<file path="src/rtl/ptf_frame_writer.sv">
// Frame writer: bounds-checks transformed pixels, queues them in a FIFO and issues
// single-word writes to the memory arbiter with double-buffered banks. Optional: PTF_WRITER_CLEAR_EN.
module ptf_frame_writer #(
    parameter int H_RES   = 640,
    parameter int V_RES   = 480,
    parameter int FIFO_AW = 4,
    parameter int ADDR_W  = 19
) (
    input  logic              clk,
    input  logic              reset,
    input  logic              frame_flag,
    input  logic [17:0]       pixel_in,
    input  logic [9:0]        pixel_x,
    input  logic [8:0]        pixel_y,
    input  logic              pixel_in_flag,
    output logic              mem_req,
    output logic [ADDR_W:0]   mem_addr,
    output logic [17:0]       mem_data,
    input  logic              mem_ack,
    output logic              display_bank,
    output logic              drop_pulse,
    output logic              frame_overrun
);
    localparam int ENTRY_W = ADDR_W + 19;
    localparam int DEPTH   = 1 << FIFO_AW;
    localparam int CNT_W   = FIFO_AW + 3;

    typedef enum logic [0:0] {ST_IDLE = 1'b0, ST_SWAP_PENDING = 1'b1} state_t;

    state_t              state_q;
    logic                write_bank_q;
    logic                display_bank_q;
    logic [CNT_W-1:0]    drain_q;
    logic                s1_valid_q;
    logic                s1_bank_q;
    logic [ADDR_W-1:0]   s1_addr_q;
    logic [17:0]         s1_pix_q;
    logic [ENTRY_W-1:0]  fifo_mem [DEPTH];
    logic [FIFO_AW:0]    wptr_q;
    logic [FIFO_AW:0]    rptr_q;
    logic                mem_req_q;
    logic [ADDR_W:0]     mem_addr_q;
    logic [17:0]         mem_data_q;
    logic                drop_q;
    logic                overrun_q;

    logic                in_bounds_s;
    logic [ADDR_W-1:0]   s1_addr_d;
    logic [FIFO_AW:0]    count_s;
    logic                empty_s;
    logic                full_s;
    logic                load_slot_s;
    logic                pop_s;
    logic                push_s;
    logic                drop_s;
    logic                mem_req_d;
    logic [CNT_W-1:0]    in_flight_s;
    logic [CNT_W-1:0]    old_dec_s;
    logic                swap_go_s;
    logic                swap_done_s;
    logic                clear_busy_s;
    logic                clr_load_s;

    assign in_bounds_s = pixel_in_flag && ({22'd0, pixel_x} < 32'(H_RES))
                                       && ({23'd0, pixel_y} < 32'(V_RES));
    assign s1_addr_d   = ADDR_W'(pixel_y) * ADDR_W'(H_RES) + ADDR_W'(pixel_x);
    assign count_s     = wptr_q - rptr_q;
    assign empty_s     = (wptr_q == rptr_q);
    assign full_s      = count_s[FIFO_AW];

    // Handshake, FIFO and bank-drain bookkeeping for the coming edge
    always_comb begin
        load_slot_s = !mem_req_q || mem_ack;
        pop_s       = !empty_s && load_slot_s && !clear_busy_s;
        push_s      = s1_valid_q && (!full_s || pop_s);
        drop_s      = s1_valid_q && full_s && !pop_s;
        mem_req_d   = pop_s || clr_load_s || (mem_req_q && !mem_ack);
        // Everything still in flight after this edge belongs to the outgoing bank
        in_flight_s = CNT_W'(count_s) + CNT_W'(push_s) - CNT_W'(pop_s)
                    + CNT_W'(mem_req_d) + CNT_W'(in_bounds_s);
        old_dec_s   = CNT_W'(mem_req_q && mem_ack && (mem_addr_q[ADDR_W] != write_bank_q))
                    + CNT_W'(drop_s && (s1_bank_q != write_bank_q));
        swap_go_s   = 1'b0;
        swap_done_s = 1'b0;
        case (state_q)
            ST_IDLE: begin
                swap_go_s   = frame_flag && !clear_busy_s;
                swap_done_s = swap_go_s && (in_flight_s == {CNT_W{1'b0}});
            end
            ST_SWAP_PENDING: begin
                swap_done_s = (drain_q <= old_dec_s);
            end
            default: begin
                swap_go_s   = 1'b0;
                swap_done_s = 1'b0;
            end
        endcase
    end

    // Bank FSM: toggle write bank, drain old entries, publish completed bank
    always_ff @(posedge clk) begin
        if (reset) begin
            state_q        <= ST_IDLE;
            write_bank_q   <= 1'b0;
            display_bank_q <= 1'b1;
            drain_q        <= {CNT_W{1'b0}};
            overrun_q      <= 1'b0;
        end else begin
            overrun_q <= 1'b0;
            case (state_q)
                ST_IDLE: begin
                    if (swap_go_s) begin
                        write_bank_q <= ~write_bank_q;
                        if (swap_done_s) begin
                            display_bank_q <= write_bank_q;
                        end else begin
                            drain_q <= in_flight_s;
                            state_q <= ST_SWAP_PENDING;
                        end
                    end else if (frame_flag) begin
                        overrun_q <= 1'b1;
                    end
                end
                ST_SWAP_PENDING: begin
                    overrun_q <= frame_flag;
                    if (swap_done_s) begin
                        drain_q        <= {CNT_W{1'b0}};
                        display_bank_q <= ~write_bank_q;
                        state_q        <= ST_IDLE;
                    end else begin
                        drain_q <= drain_q - old_dec_s;
                    end
                end
                default: state_q <= ST_IDLE;
            endcase
        end
    end

    // Stage 1: bounds-checked address, tagged with the bank current at the strobe
    always_ff @(posedge clk) begin
        if (reset) begin
            s1_valid_q <= 1'b0;
            s1_bank_q  <= 1'b0;
            s1_addr_q  <= {ADDR_W{1'b0}};
            s1_pix_q   <= 18'd0;
        end else begin
            s1_valid_q <= in_bounds_s;
            if (in_bounds_s) begin
                s1_bank_q <= write_bank_q;
                s1_addr_q <= s1_addr_d;
                s1_pix_q  <= pixel_in;
            end
        end
    end

    // FIFO storage
    always_ff @(posedge clk) begin
        if (push_s) begin
            fifo_mem[wptr_q[FIFO_AW-1:0]] <= {s1_bank_q, s1_addr_q, s1_pix_q};
        end
    end

    // FIFO pointers, output request register and drop pulse
    always_ff @(posedge clk) begin
        if (reset) begin
            wptr_q     <= {(FIFO_AW+1){1'b0}};
            rptr_q     <= {(FIFO_AW+1){1'b0}};
            mem_req_q  <= 1'b0;
            mem_addr_q <= {(ADDR_W+1){1'b0}};
            mem_data_q <= 18'd0;
            drop_q     <= 1'b0;
        end else begin
            wptr_q    <= wptr_q + (FIFO_AW+1)'(push_s);
            rptr_q    <= rptr_q + (FIFO_AW+1)'(pop_s);
            mem_req_q <= mem_req_d;
            drop_q    <= drop_s;
            if (clr_load_s) begin
                mem_addr_q <= {write_bank_q, clear_addr_s()};
                mem_data_q <= 18'd0;
            end else if (pop_s) begin
                {mem_addr_q, mem_data_q} <= fifo_mem[rptr_q[FIFO_AW-1:0]];
            end
        end
    end

`ifdef PTF_WRITER_CLEAR_EN
    localparam logic [ADDR_W-1:0] CLEAR_LAST = ADDR_W'(H_RES * V_RES - 1);

    logic              clear_active_q;
    logic [ADDR_W-1:0] clear_cnt_q;

    assign clear_busy_s = clear_active_q;
    assign clr_load_s   = clear_active_q && load_slot_s;

    function automatic logic [ADDR_W-1:0] clear_addr_s();
        return clear_cnt_q;
    endfunction

    // Zero-fill sweep of the new write bank after every completed swap
    always_ff @(posedge clk) begin
        if (reset) begin
            clear_active_q <= 1'b0;
            clear_cnt_q    <= {ADDR_W{1'b0}};
        end else if (swap_done_s) begin
            clear_active_q <= 1'b1;
            clear_cnt_q    <= {ADDR_W{1'b0}};
        end else if (clr_load_s) begin
            if (clear_cnt_q == CLEAR_LAST) begin
                clear_active_q <= 1'b0;
            end
            clear_cnt_q <= clear_cnt_q + {{(ADDR_W-1){1'b0}}, 1'b1};
        end
    end
`else
    assign clear_busy_s = 1'b0;
    assign clr_load_s   = 1'b0;

    function automatic logic [ADDR_W-1:0] clear_addr_s();
        return {ADDR_W{1'b0}};
    endfunction
`endif

    assign mem_req       = mem_req_q;
    assign mem_addr      = mem_addr_q;
    assign mem_data      = mem_data_q;
    assign display_bank  = display_bank_q;
    assign drop_pulse    = drop_q;
    assign frame_overrun = overrun_q;

endmodule
</file>
<file path="config.mk">
export PLATFORM = asap7
export DESIGN_NAME = ptf_frame_writer
export DESIGN_NICKNAME = d
export VERILOG_FILES = /design/src/rtl/ptf_frame_writer.sv
export SDC_FILE = /design/constraint.sdc
export NUM_CORES = 1
export LEC_CHECK = 0
export BUFFER_PORTS_ARGS = -buffer_cell BUFx3_ASAP7_75t_R
export CAP_MARGIN = 20
export CELL_PAD_IN_SITES_DETAIL_PLACEMENT = 1
export CELL_PAD_IN_SITES_GLOBAL_PLACEMENT = 2
export CORE_UTILIZATION = 42
export CORNER = TC
export CTS_CLUSTER_DIAMETER = 15
export DETAILED_ROUTE_END_ITERATION = 7
export MAX_ROUTING_LAYER = M5
export PLACE_DENSITY_LB_ADDON = 0.08
export SLEW_MARGIN = 20
export SYNTH_ARGS = -nofsm -noshare
export SYNTH_HDL_FRONTEND = slang
export SYNTH_SLANG_ARGS = --single-unit
</file>
<file path="constraint.sdc">
# times in ps, capacitances in fF
create_clock -name clk -period 840 [get_ports clk]
set_input_delay 126 -clock clk [delete_from_list [all_inputs] [get_ports clk]]
set_output_delay 126 -clock clk [all_outputs]
set_load 0.5 [all_outputs]
</file>
==> flow_metrics.tcl, run 1 <==
set metrics [dict create \
    cts_max_level 2 \
    path_clk_slew_ps 16 \
    pin_count 84 \
    grt_pass1_wl_mm 19.3 \
    power_density_mw_per_mm2 5790 \
    tightest_slew_ps 267 \
    synthTopCellsByArea "DFFHQNx1, NAND2x1, AOI21x1" \
    async_reset_ff_share_pct 0 \
    crit_buf_inv 2 \
    rows 127 \
    drive_gt1_share_pct 32.0 \
    end_kind "flip-flop" \
    diodes 0 \
    die-area_sq_mm 0.00134 \
    drc 0 \
    power_mw 2.97 \
    max_freq_mhz 1380 \
    ys_ff_latch 708 \
    post_dp_cell_area_sq_um 493 \
    min_from "frame_flag" \
    syn_inst 3909 \
    final_cell_area_sq_um 513 \
    status "finished, final reports clean" \
    die_h_microns 36.6 \
    crit_type "reg2reg" \
    slew_viol_final 0 \
    cp_data_arrival_time_ps 812 \
    critical-path-top-delay-family "compound AO/OA/AOI/OAI gates" \
    drt-vias-per-instance 8.36 \
    ir_drop_mv 2.51 \
    cts_setup_buffers 0 \
    ant_nets 0 \
    syn_area_sq_um 502 \
    syn_nets 3963 \
    gp_congestion 0.588 \
    grt_use_total_pct 15.1 \
    numCtsBuffers 42 \
    crit_start "rptr_q[0]" \
    core_sq_mm 0.00118 \
    critPathMaxStageDelay_ps 97 \
    setup_ws_ps 114 \
    ys_seq_area_share_pct 41.1 \
    cts_tree "done" \
    rsz0062_at_grt "no" \
    cap_violations 0 \
    setup_viol_count_final 0 \
    worstSkewPairLatency_ps 102 \
    finalCritPeriodShare_pct 86.4 \
    syn-mean-instance-area_sq_um 0.128 \
    wirelength_mm 13.3 \
    dp_slack_ps 119 \
    grt.overflow.total 0 \
    r2r_slack_ps 114 \
    leakage_nw 529 \
    initial_core_util_pct 42.4 \
    cts_num_sinks 708 \
    cp-start-kind "flip-flop" \
    worstPathMaxFanout 56 \
    port_buffers 83 \
    synth_top_area_share_pct 41.1 \
    dr.first_iter.drc_count 595 \
    r2r-start "rptr_q[0]" \
    tns_ps 0 \
    cts_root_buf "BUFx8" \
    max_slew_margin_pct 16.5 \
    synth_area_leader_cell "DFFHQNx1" \
    period_needed_ps 726 \
    grt_max_degree 164 \
    worstPathCellList "BUFx3 -> XNOR2x1 -> AND5x1 -> AO21x2 -> AO21x2 -> INVx3 -> FAx1 -> OR2x2 -> FAx1 -> OR3x1 -> AO21x1 -> AO22x2 -> AO21x1 -> AOI21x1" \
    synthFlopType "DFFHQNx1" \
    cts_hold_buf 0 \
    fin_nets 3766 \
    hold_class "in2reg" \
    crit_required_ps 926 \
    hold_viol_final 0 \
    areaGrowthSynthToFinish_pct 2.12 \
    grt_pass1_vias 31700 \
    ctsResizeCount 0 \
    slowest_stage "FAx1" \
    yosys_warnings 1 \
    clockBufferDepth 3 \
    hpwl_mm 7.38 \
    dr.pass1.iters 4 \
    synth_cell_type_count 45 \
    die_w_microns 36.6 \
    routedWlPerCell_microns 3.27 \
    via_count 33900 \
    final.setup_skew_ps 11.4 \
]
==> worst register-to-register path, stage delays in order, from the launching register on <==
cell and delay, ps:
DFFHQNx3 66, BUFx3 74, XNOR2x1 54, AND5x1 53
AO21x2 32, AO21x2 33, INVx3 14, FAx1 97
OR2x2 43, FAx1 84, OR3x1 38, AO21x1 26
AO22x2 49, AO21x1 37, AOI21x1 12
==> synthesized netlist by cell type, types with 9 or more instances <==
| library cell | instances |
|---|---|
| AND2x2 | 225 |
| XNOR2x2 | 24 |
| NOR2x2 | 9 |
| NAND2x1 | 611 |
| XOR2x2 | 17 |
| FAx1 | 12 |
| NOR2x1 | 14 |
| OA211x2 | 331 |
| OR2x2 | 56 |
| BUFx6f | 28 |
| AND3x1 | 229 |
| INVx1 | 326 |
| AO32x1 | 10 |
| BUFx3 | 48 |
| AOI21x1 | 331 |
| OR3x1 | 180 |
| AO21x1 | 65 |
| BUFx2 | 291 |
| OA21x2 | 296 |
| DFFHQNx1 | 708 |
| OAI21x1 | 53 |
| BUFx4f | 10 |
==> cell usage in the layout, fill, tap and decap left out, drive strengths merged <==
cell,netlist,final
DFFHQN,708,708
NAND2,615,615
INV,329,340
OA211,331,331
AOI21,331,331
OA21,296,296
AND3,230,230
AND2,225,225
BUF,380,202
OR3,181,181
AO21,66,66
OR2,56,56
OAI21,53,53
XNOR2,25,25
NOR2,23,23
XOR2,18,18
FA,12,12
AO32,11,11
AND4,3,3
AND5,2,2
MAJ,2,2
AOI211,2,2
OR5,2,2
OA22,2,2
OR4,1,1
NAND3,1,1
OA33,1,1
NOR3,1,1
AOI22,1,1
AO22,1,1
==> report_power, final <==
| part | internal (mW) | leakage (nW) | switching [mW] |
|---|---|---|---|
| clock network | 0.409 | 26.2 | 0.371 |
| registers | 1.17 | 153 | 0.0947 |
| logic | 0.483 | 349 | 0.441 |
| total | 2.06 | 529 | 0.907 |
==> stage by stage <==
step	utilization [%]	hold slack, ps	std cells
6_report	43.3	43.2	4060
2_1_floorplan	-	50.0	3909
3_5_place_dp	41.7	51.8	3977
5_1_grt	43.3	33.9	4060
4_1_cts	43.1	34.2	4051
3_3_place_gp	41.7	51.2	3977
==> flip-flops by register name, indices dropped and copies added (netlist names), 5 cells and up <==
| register | count |
|---|---|
| drain_q | 7 |
| mem_data | 18 |
| fifo_mem | 608 |
| mem_addr | 20 |
| wptr_q | 5 |
| s1_addr_q | 19 |
| rptr_q | 5 |
| s1_pix_q | 18 |
==> worst paths after layout <==
path | cells after the start | endpoint
worst min register to register | 1 | fifo_mem[10][20]
worst min-delay path | 2 | frame_overrun
worst max register to register | 14 | drain_q[5]
worst max-delay path | 14 | drain_q[5]
==> cell type report <==
class | count | area (sq um)
clock inverters | 11 | 0.962
inverters | 329 | 14.6
clock buffers | 63 | 16.3
flip-flops and latches | 708 | 207
repair buffers | 139 | 15.4
well taps | 318 | 9.27
fillers | 7195 | 670
multi-input cells | 2492 | 250
==> metal layers <==
metal  part of all wire, %  GRT usage [%]  wire length (microns)  up-vias
M1                       -              -                      -    12500
M2                      45           29.2                   5920    20000
M3                      49           24.1                   6440     1366
M4                     5.7           1.77                    750      102
M5                     1.1           1.16                    152        0
M6                       0              -                      0        0
M7                       0              -                      0        -
==> cells by family after synthesis <==
group / count (synthesis) / synth area share [%]
buffers and inverters: 709 / 9.14
DFF: 708 / 41.1
xor gates and xnor gates: 43 / 1.38
adders and majority gates: 14 / 0.540
AOI/OAI and AO/OA: 1095 / 24.2
and+or+nand+nor: 1340 / 23.6
Note: power is estimated with default switching activity, not from simulation.
==> run 2, diff against run 1 <==
Settings changed: ABC_AREA set to 1, CAP_MARGIN 20 to unset.
==> run 2 against run 1 <==
Against the previous run: the run now ends with max-slew violations unresolved; power rose by 11%; critical path type unchanged; first-iteration DRC count rose by 8.4%; sequential cell count did not move; clock power rose by 3.8%; via count fell by 9.1%; largest power group unchanged; cell count fell by 6.5%; maximum frequency rose by 8.4%.
==> flow_metrics.tcl, run 2 <==
set metrics [dict create \
    status "finished, violations left" \
    violations "max-slew violations" \
    core_sq_mm 0.00109 \
    setup_ws_ps 170 \
    ir_drop_mv 2.44 \
    async_reset_ff_share_pct 0 \
    wl_m2_mm 5.02 \
    syn_inst 3607 \
    r2r_slack_ps 170 \
    die-area_sq_mm 0.00124 \
    cts_setup_buffers 0 \
    leakage_nw 457 \
    endpoint "drain_q[2]" \
    port_buffers 83 \
    r2r-end "drain_q[2]" \
    mostFrequentLayoutCell "AO21x1" \
    synthTopCellsByCount "AO21x1, DFFHQNx1, NOR2x1" \
    synthTopCellsByArea "DFFHQNx1, AO21x1, NOR2x1" \
    die_w_microns 35.2 \
    cp_data_arrival_time_ps 749 \
    syn-mean-instance-area_sq_um 0.129 \
    drive_gt1_share_pct 11.2 \
    cts_tree "done" \
    dr.pass1.iters 4 \
    grt_max_degree 178 \
    tns_ps 0 \
    synth_top_area_share_pct 44.5 \
    slew_viol_final 105 \
    fin_util_pct 44.1 \
    r2r-start "rptr_q[3]" \
    areaGrowthSynthToFinish_pct 3.90 \
    largest_reg_flops 608 \
    power_mw 3.29 \
    hold_viol_final 0 \
    dr.first_iter.drc_count 645 \
    crit_type "reg2reg" \
    numCtsBuffers 42 \
    wl_m4_microns 627 \
    ctsResizeCount 0 \
    synth_area_leader_cell "DFFHQNx1" \
    grt_pass1_wl_mm 17.4 \
    grt.overflow.total 0 \
    worstPathMaxFanout 24 \
    yosys_warnings 1 \
    worstSkewPairLatency_ps 104 \
    diodes 0 \
    cts_num_sinks 708 \
    rr_worst_depth 19 \
    via_count 30900 \
    hpwl_mm 6.13 \
    path_clk_slew_ps 17 \
    rows 122 \
    max_slew_margin_pct -23.3 \
    setup_viol_count_final 0 \
    drt-vias-per-instance 8.13 \
    ys_seq_area_share_pct 44.5 \
    ant_nets 0 \
    initial_core_util_pct 42.5 \
    die_h_microns 35.2 \
    grt_pass1_vias 29600 \
    finalCritPeriodShare_pct 79.7 \
    clockBufferDepth 3 \
    pin_count 84 \
    syn_area_sq_um 464 \
    rsz0062_at_grt "no" \
    hold_class "in2reg" \
    tightest_slew_ps 395 \
    layout_common_cells "AO21x1, DFFHQNx1, NOR2x1" \
    final.setup_skew_ps 12.0 \
    fin_nets 3516 \
    cts_max_level 2 \
    crit_start "rptr_q[3]" \
    gp_congestion 0.581 \
    routedWlPerCell_microns 3.11 \
    post-synth-top-count-cell "AO21x1" \
    wirelength_mm 11.8 \
    cap_violations 0 \
    period_needed_ps 670 \
    grt_use_total_pct 14.7 \
    cts_hold_buf 0 \
    dp_slack_ps 179 \
    max_freq_mhz 1490 \
    end_kind "flip-flop" \
    drc 0 \
    synthFlopType "DFFHQNx1" \
    syn_nets 3661 \
    cp-start-kind "flip-flop" \
    ys_ff_latch 708 \
    cts_root_buf "BUFx8" \
    power_density_mw_per_mm2 6840 \
    crit_required_ps 920 \
    route.m3.wl_mm 5.98 \
    synth_cell_type_count 36 \
]
## run 2: cell types whose count changed in the layout (fill, tap and decap cells not counted), sizes merged, moves of 33 or more
cell / delta
OAI21: -36
OA211: -329
AOI21: -305
NOR2: +616
OA21: -210
AOI211: +33
OR2: -55
AND3: -34
AND2: -198
AO21: +1175
INV: -204
NAND2: -580
OR3: -114
## run 2: worst max-delay path: stages (launching register included)
cell and delay (ps):
DFFHQNx2 68, BUFx3 49, XOR2x2 50, NOR2x2 18, NAND2x1 18, AND3x1 35
OAI21x1 19, AND2x4 28, FAx1 84, NOR2x1 27, INVx1 18, FAx1 42
INVx1 21, AND4x1 33, INVx1 11, NOR2x1 17, OAI21x1 20, OAI21x1 47
NAND2x1 22, AOI21x1 14
## run 2: logic make-up (layout without fill, tap and decap cells)
kind of cell,Yosys count,after routing,share of synthesized area (%)
compound gates,1413,1413,27.9
simple gates,976,976,18.7
flops,708,708,44.5
buf+inv,454,338,6.78
xor+xnor,43,43,1.49
fa+ha+maj,13,13,0.556
## run 2: layer usage
layer | vias to the layer above | part of all wire (%) | track usage [%]
M4 | 140 | 5.3 | 1.59
M5 | 0 | 1.4 | 1.30
M6 | 0 | 0 | -
M2 | 17800 | 43 | 26.6
M1 | 11800 | - | -
M3 | 1126 | 51 | 24.8
M7 | - | 0 | -
## run 2: metrics by stage
| step | hold slack, ps | instances | instance area [sq um] |
|---|---|---|---|
| 4_1_cts | 42.5 | 3788 | 478 |
| 5_1_grt | 43.1 | 3797 | 482 |
| 6_report | 51.8 | 3797 | 482 |
| 3_5_place_dp | 58.8 | 3715 | 460 |
| 3_3_place_gp | 58.8 | 3713 | 459 |
| 2_1_floorplan | 56.4 | 3607 | 464 |
## run 2: worst min path at each step
stage	startpoint	to	slack, ps	cells after the start
finish	frame_flag	frame_overrun	52	2
global route	frame_flag	frame_overrun	43	2
CTS	frame_flag	frame_overrun	42	2
detailed placement	mem_data[12]	mem_data[12]	59	1
global placement	mem_data[16]	mem_data[16]	59	1
floorplan	mem_addr[6]	mem_addr[6]	56	1
## run 2: final cells by class
type,instances,area [sq um]
Sequential cell,708,207
Fill cell,6557,610
Inverter,130,5.88
Tap cell,306,8.92
Clock inverter,6,0.539
Clock buffer,67,17.8
Multi-Input combinational cell,2445,226
Timing Repair Buffer,135,16.2
## run 2: power breakdown
group / internal [mW] / switching (mW) / total, mW / leakage (nW)
clock: 0.448 / 0.362 / 0.810 / 28.3
sequential: 1.20 / 0.0819 / 1.28 / 153
combinational: 0.592 / 0.612 / 1.20 / 275
total: 2.24 / 1.06 / 3.29 / 457
==> run 3, diff against run 2 <==
Clock period 840 ps to 640 ps, I/O delays scaled along.
==> run 3 against run 2 <==
Against the previous run: the run now ends clean; critical path depth decreased by 1; power rose by 29%; wire length grew 0.36%; worst setup slack worse by 130 ps; combinational power rose by 31%; clock power rose by 26%; sequential cell count unchanged; clock-buffer cell count is 2 lower; first-iteration DRC count fell by 11%; global-route usage hardly changed; clock skew fell by 0.73 ps; utilization decreased by 0.23 points; critical path type unchanged; largest cell class unchanged; highest routed layer unchanged.
==> flow_metrics.tcl, run 3 (same netlist as run 2, synthesis figures left out) <==
set metrics [dict create \
    setup_viol_count_final 0 \
    routedWlPerCell_microns 3.11 \
    power_mw 4.27 \
    fin_nets 3529 \
    switchingPower_mw 1.39 \
    grt_use_total_pct 14.7 \
    cts_tree "done" \
    period_needed_ps 597 \
    cp_data_arrival_time_ps 678 \
    p_int_mw 2.87 \
    grt_pass1_wl_mm 17.5 \
    drc 0 \
    hold_viol_final 0 \
    crit_buf_inv 3 \
    crit_type "reg2reg" \
    leakage_nw 450 \
    grt_max_degree 105 \
    worstPathMaxFanout 7 \
    die-area_sq_mm 0.00124 \
    core_sq_mm 0.00109 \
    cts_setup_buffers 0 \
    critPathMaxStageDelay_ps 81 \
    path_clk_slew_ps 16 \
    cap_violations 0 \
    final.setup_skew_ps 11.3 \
    p_sw_share_pct 32.6 \
    p_clk_share_pct 23.9 \
    cts_max_level 2 \
    ctsResizeCount 0 \
    initial_core_util_pct 42.5 \
    port_buffers 83 \
    power_density_mw_per_mm2 8900 \
    grt.overflow.total 0 \
    clockBufferDepth 3 \
    hold_class "in2reg" \
    finalCritPeriodShare_pct 93.3 \
    via_count 31100 \
    ant_nets 0 \
    cts_root_buf "BUFx8" \
    critical-path-top-delay-family "simple AND/OR/NAND/NOR gates" \
    diodes 0 \
    grt_pass1_vias 29800 \
    max_freq_mhz 1670 \
    cts_num_sinks 708 \
    drive_gt1_share_pct 11.4 \
    max_slew_margin_pct 17.6 \
    cp-start-kind "flip-flop" \
    layout_common_cells "AO21x1, DFFHQNx1, NOR2x1" \
    dr.first_iter.drc_count 573 \
    drt-vias-per-instance 8.17 \
    crit_required_ps 720 \
    die_w_microns 35.2 \
    status "finished, final reports clean" \
    rows 122 \
    gp_congestion 0.587 \
    rsz0062_at_grt "no" \
    ir_drop_mv 4.65 \
    mostFrequentLayoutCell "AO21x1" \
    die_h_microns 35.2 \
    areaGrowthSynthToFinish_pct 3.35 \
    largest_reg_flops 608 \
    worstPathCellList "NOR2x1 -> FAx1 -> NAND2x1 -> AND3x1 -> OAI21x1 -> AND2x4 -> FAx1 -> NOR2x1 -> INVx1 -> FAx1 -> INVx1 -> AND4x1 -> INVx1 -> NOR2x1 -> OAI21x1 -> OAI21x1 -> NAND2x1 -> AOI21x1" \
    end_kind "flip-flop" \
    hpwl_mm 6.43 \
    p_comb_share_pct 36.8 \
    pin_count 84 \
    tns_ps 0 \
    wirelength_mm 11.8 \
    p_seq_share_pct 39.3 \
    slowest_stage "DFFHQNx3" \
    slew_viol_final 0 \
    dr.pass1.iters 4 \
    worstSkewPairLatency_ps 101 \
    cts_hold_buf 0 \
    numCtsBuffers 42 \
    tightest_slew_ps 264 \
]
==> run 3: area by class of cell <==
cell class	count	area [sq um]
flip-flops and latches	708	207
fillers	6576	613
inverters	130	5.88
well taps	306	8.92
clock buffers	65	16.8
clock inverters	5	0.467
repair buffers	148	14.8
multi-input cells	2445	226
==> run 3: routing by layer <==
metal	part of all wire (%)	up-vias	routed length [microns]	GRT usage, %
M5	1.5	0	177	1.50
M1	-	11800	-	-
M3	50	1115	5950	24.2
M6	0	0	0	-
M2	43	18000	5080	27.2
M4	5.3	128	624	1.47
M7	0	-	0	-
==> run 3: power by group through the flow <==
stage                     clock network (mW)  registers [mW]  logic, mW
after floorplan                            0            1.70       1.35
after global routing                    1.07            1.68       1.65
final                                   1.02            1.68       1.57
after detailed placement                   0            1.72       1.57
after global placement                     0            1.72       1.56
after CTS                               1.03            1.68       1.58
==> run 3: worst paths after layout <==
path | startpoint | to | slack, ps | cells after the start
setup reg to reg | rptr_q[0] | drain_q[2] | 43 | 18
hold / removal | frame_flag | frame_overrun | 20 | 2
setup / recovery | rptr_q[0] | drain_q[2] | 43 | 18
hold reg to reg | mem_data[15] | mem_data[15] | 58 | 1
==> run 3: worst reg2reg max path, stage by stage (launching register included) <==
cell and delay [ps]:
DFFHQNx3 81, NOR2x1 21, FAx1 27, NAND2x1 29
AND3x1 36, OAI21x1 19, AND2x4 28, FAx1 63
NOR2x1 31, INVx1 20, FAx1 44, INVx1 20
AND4x1 33, INVx1 11, NOR2x1 17, OAI21x1 18
OAI21x1 45, NAND2x1 20, AOI21x1 15
==> run 3: through the flow <==
step                      hold WS (ps)  instances  util [%]  setup slack (ps)  area, sq um
after CTS                         9.69       3805      43.9              16.8          479
after global routing              10.7       3807      43.9              5.57          479
after detailed placement          58.3       3735      42.3              22.0          462
after floorplan                   56.4       3607         -              6.01          464
after global placement            58.5       3735      42.3              27.2          462
final                             20.2       3807      43.9              42.8          479
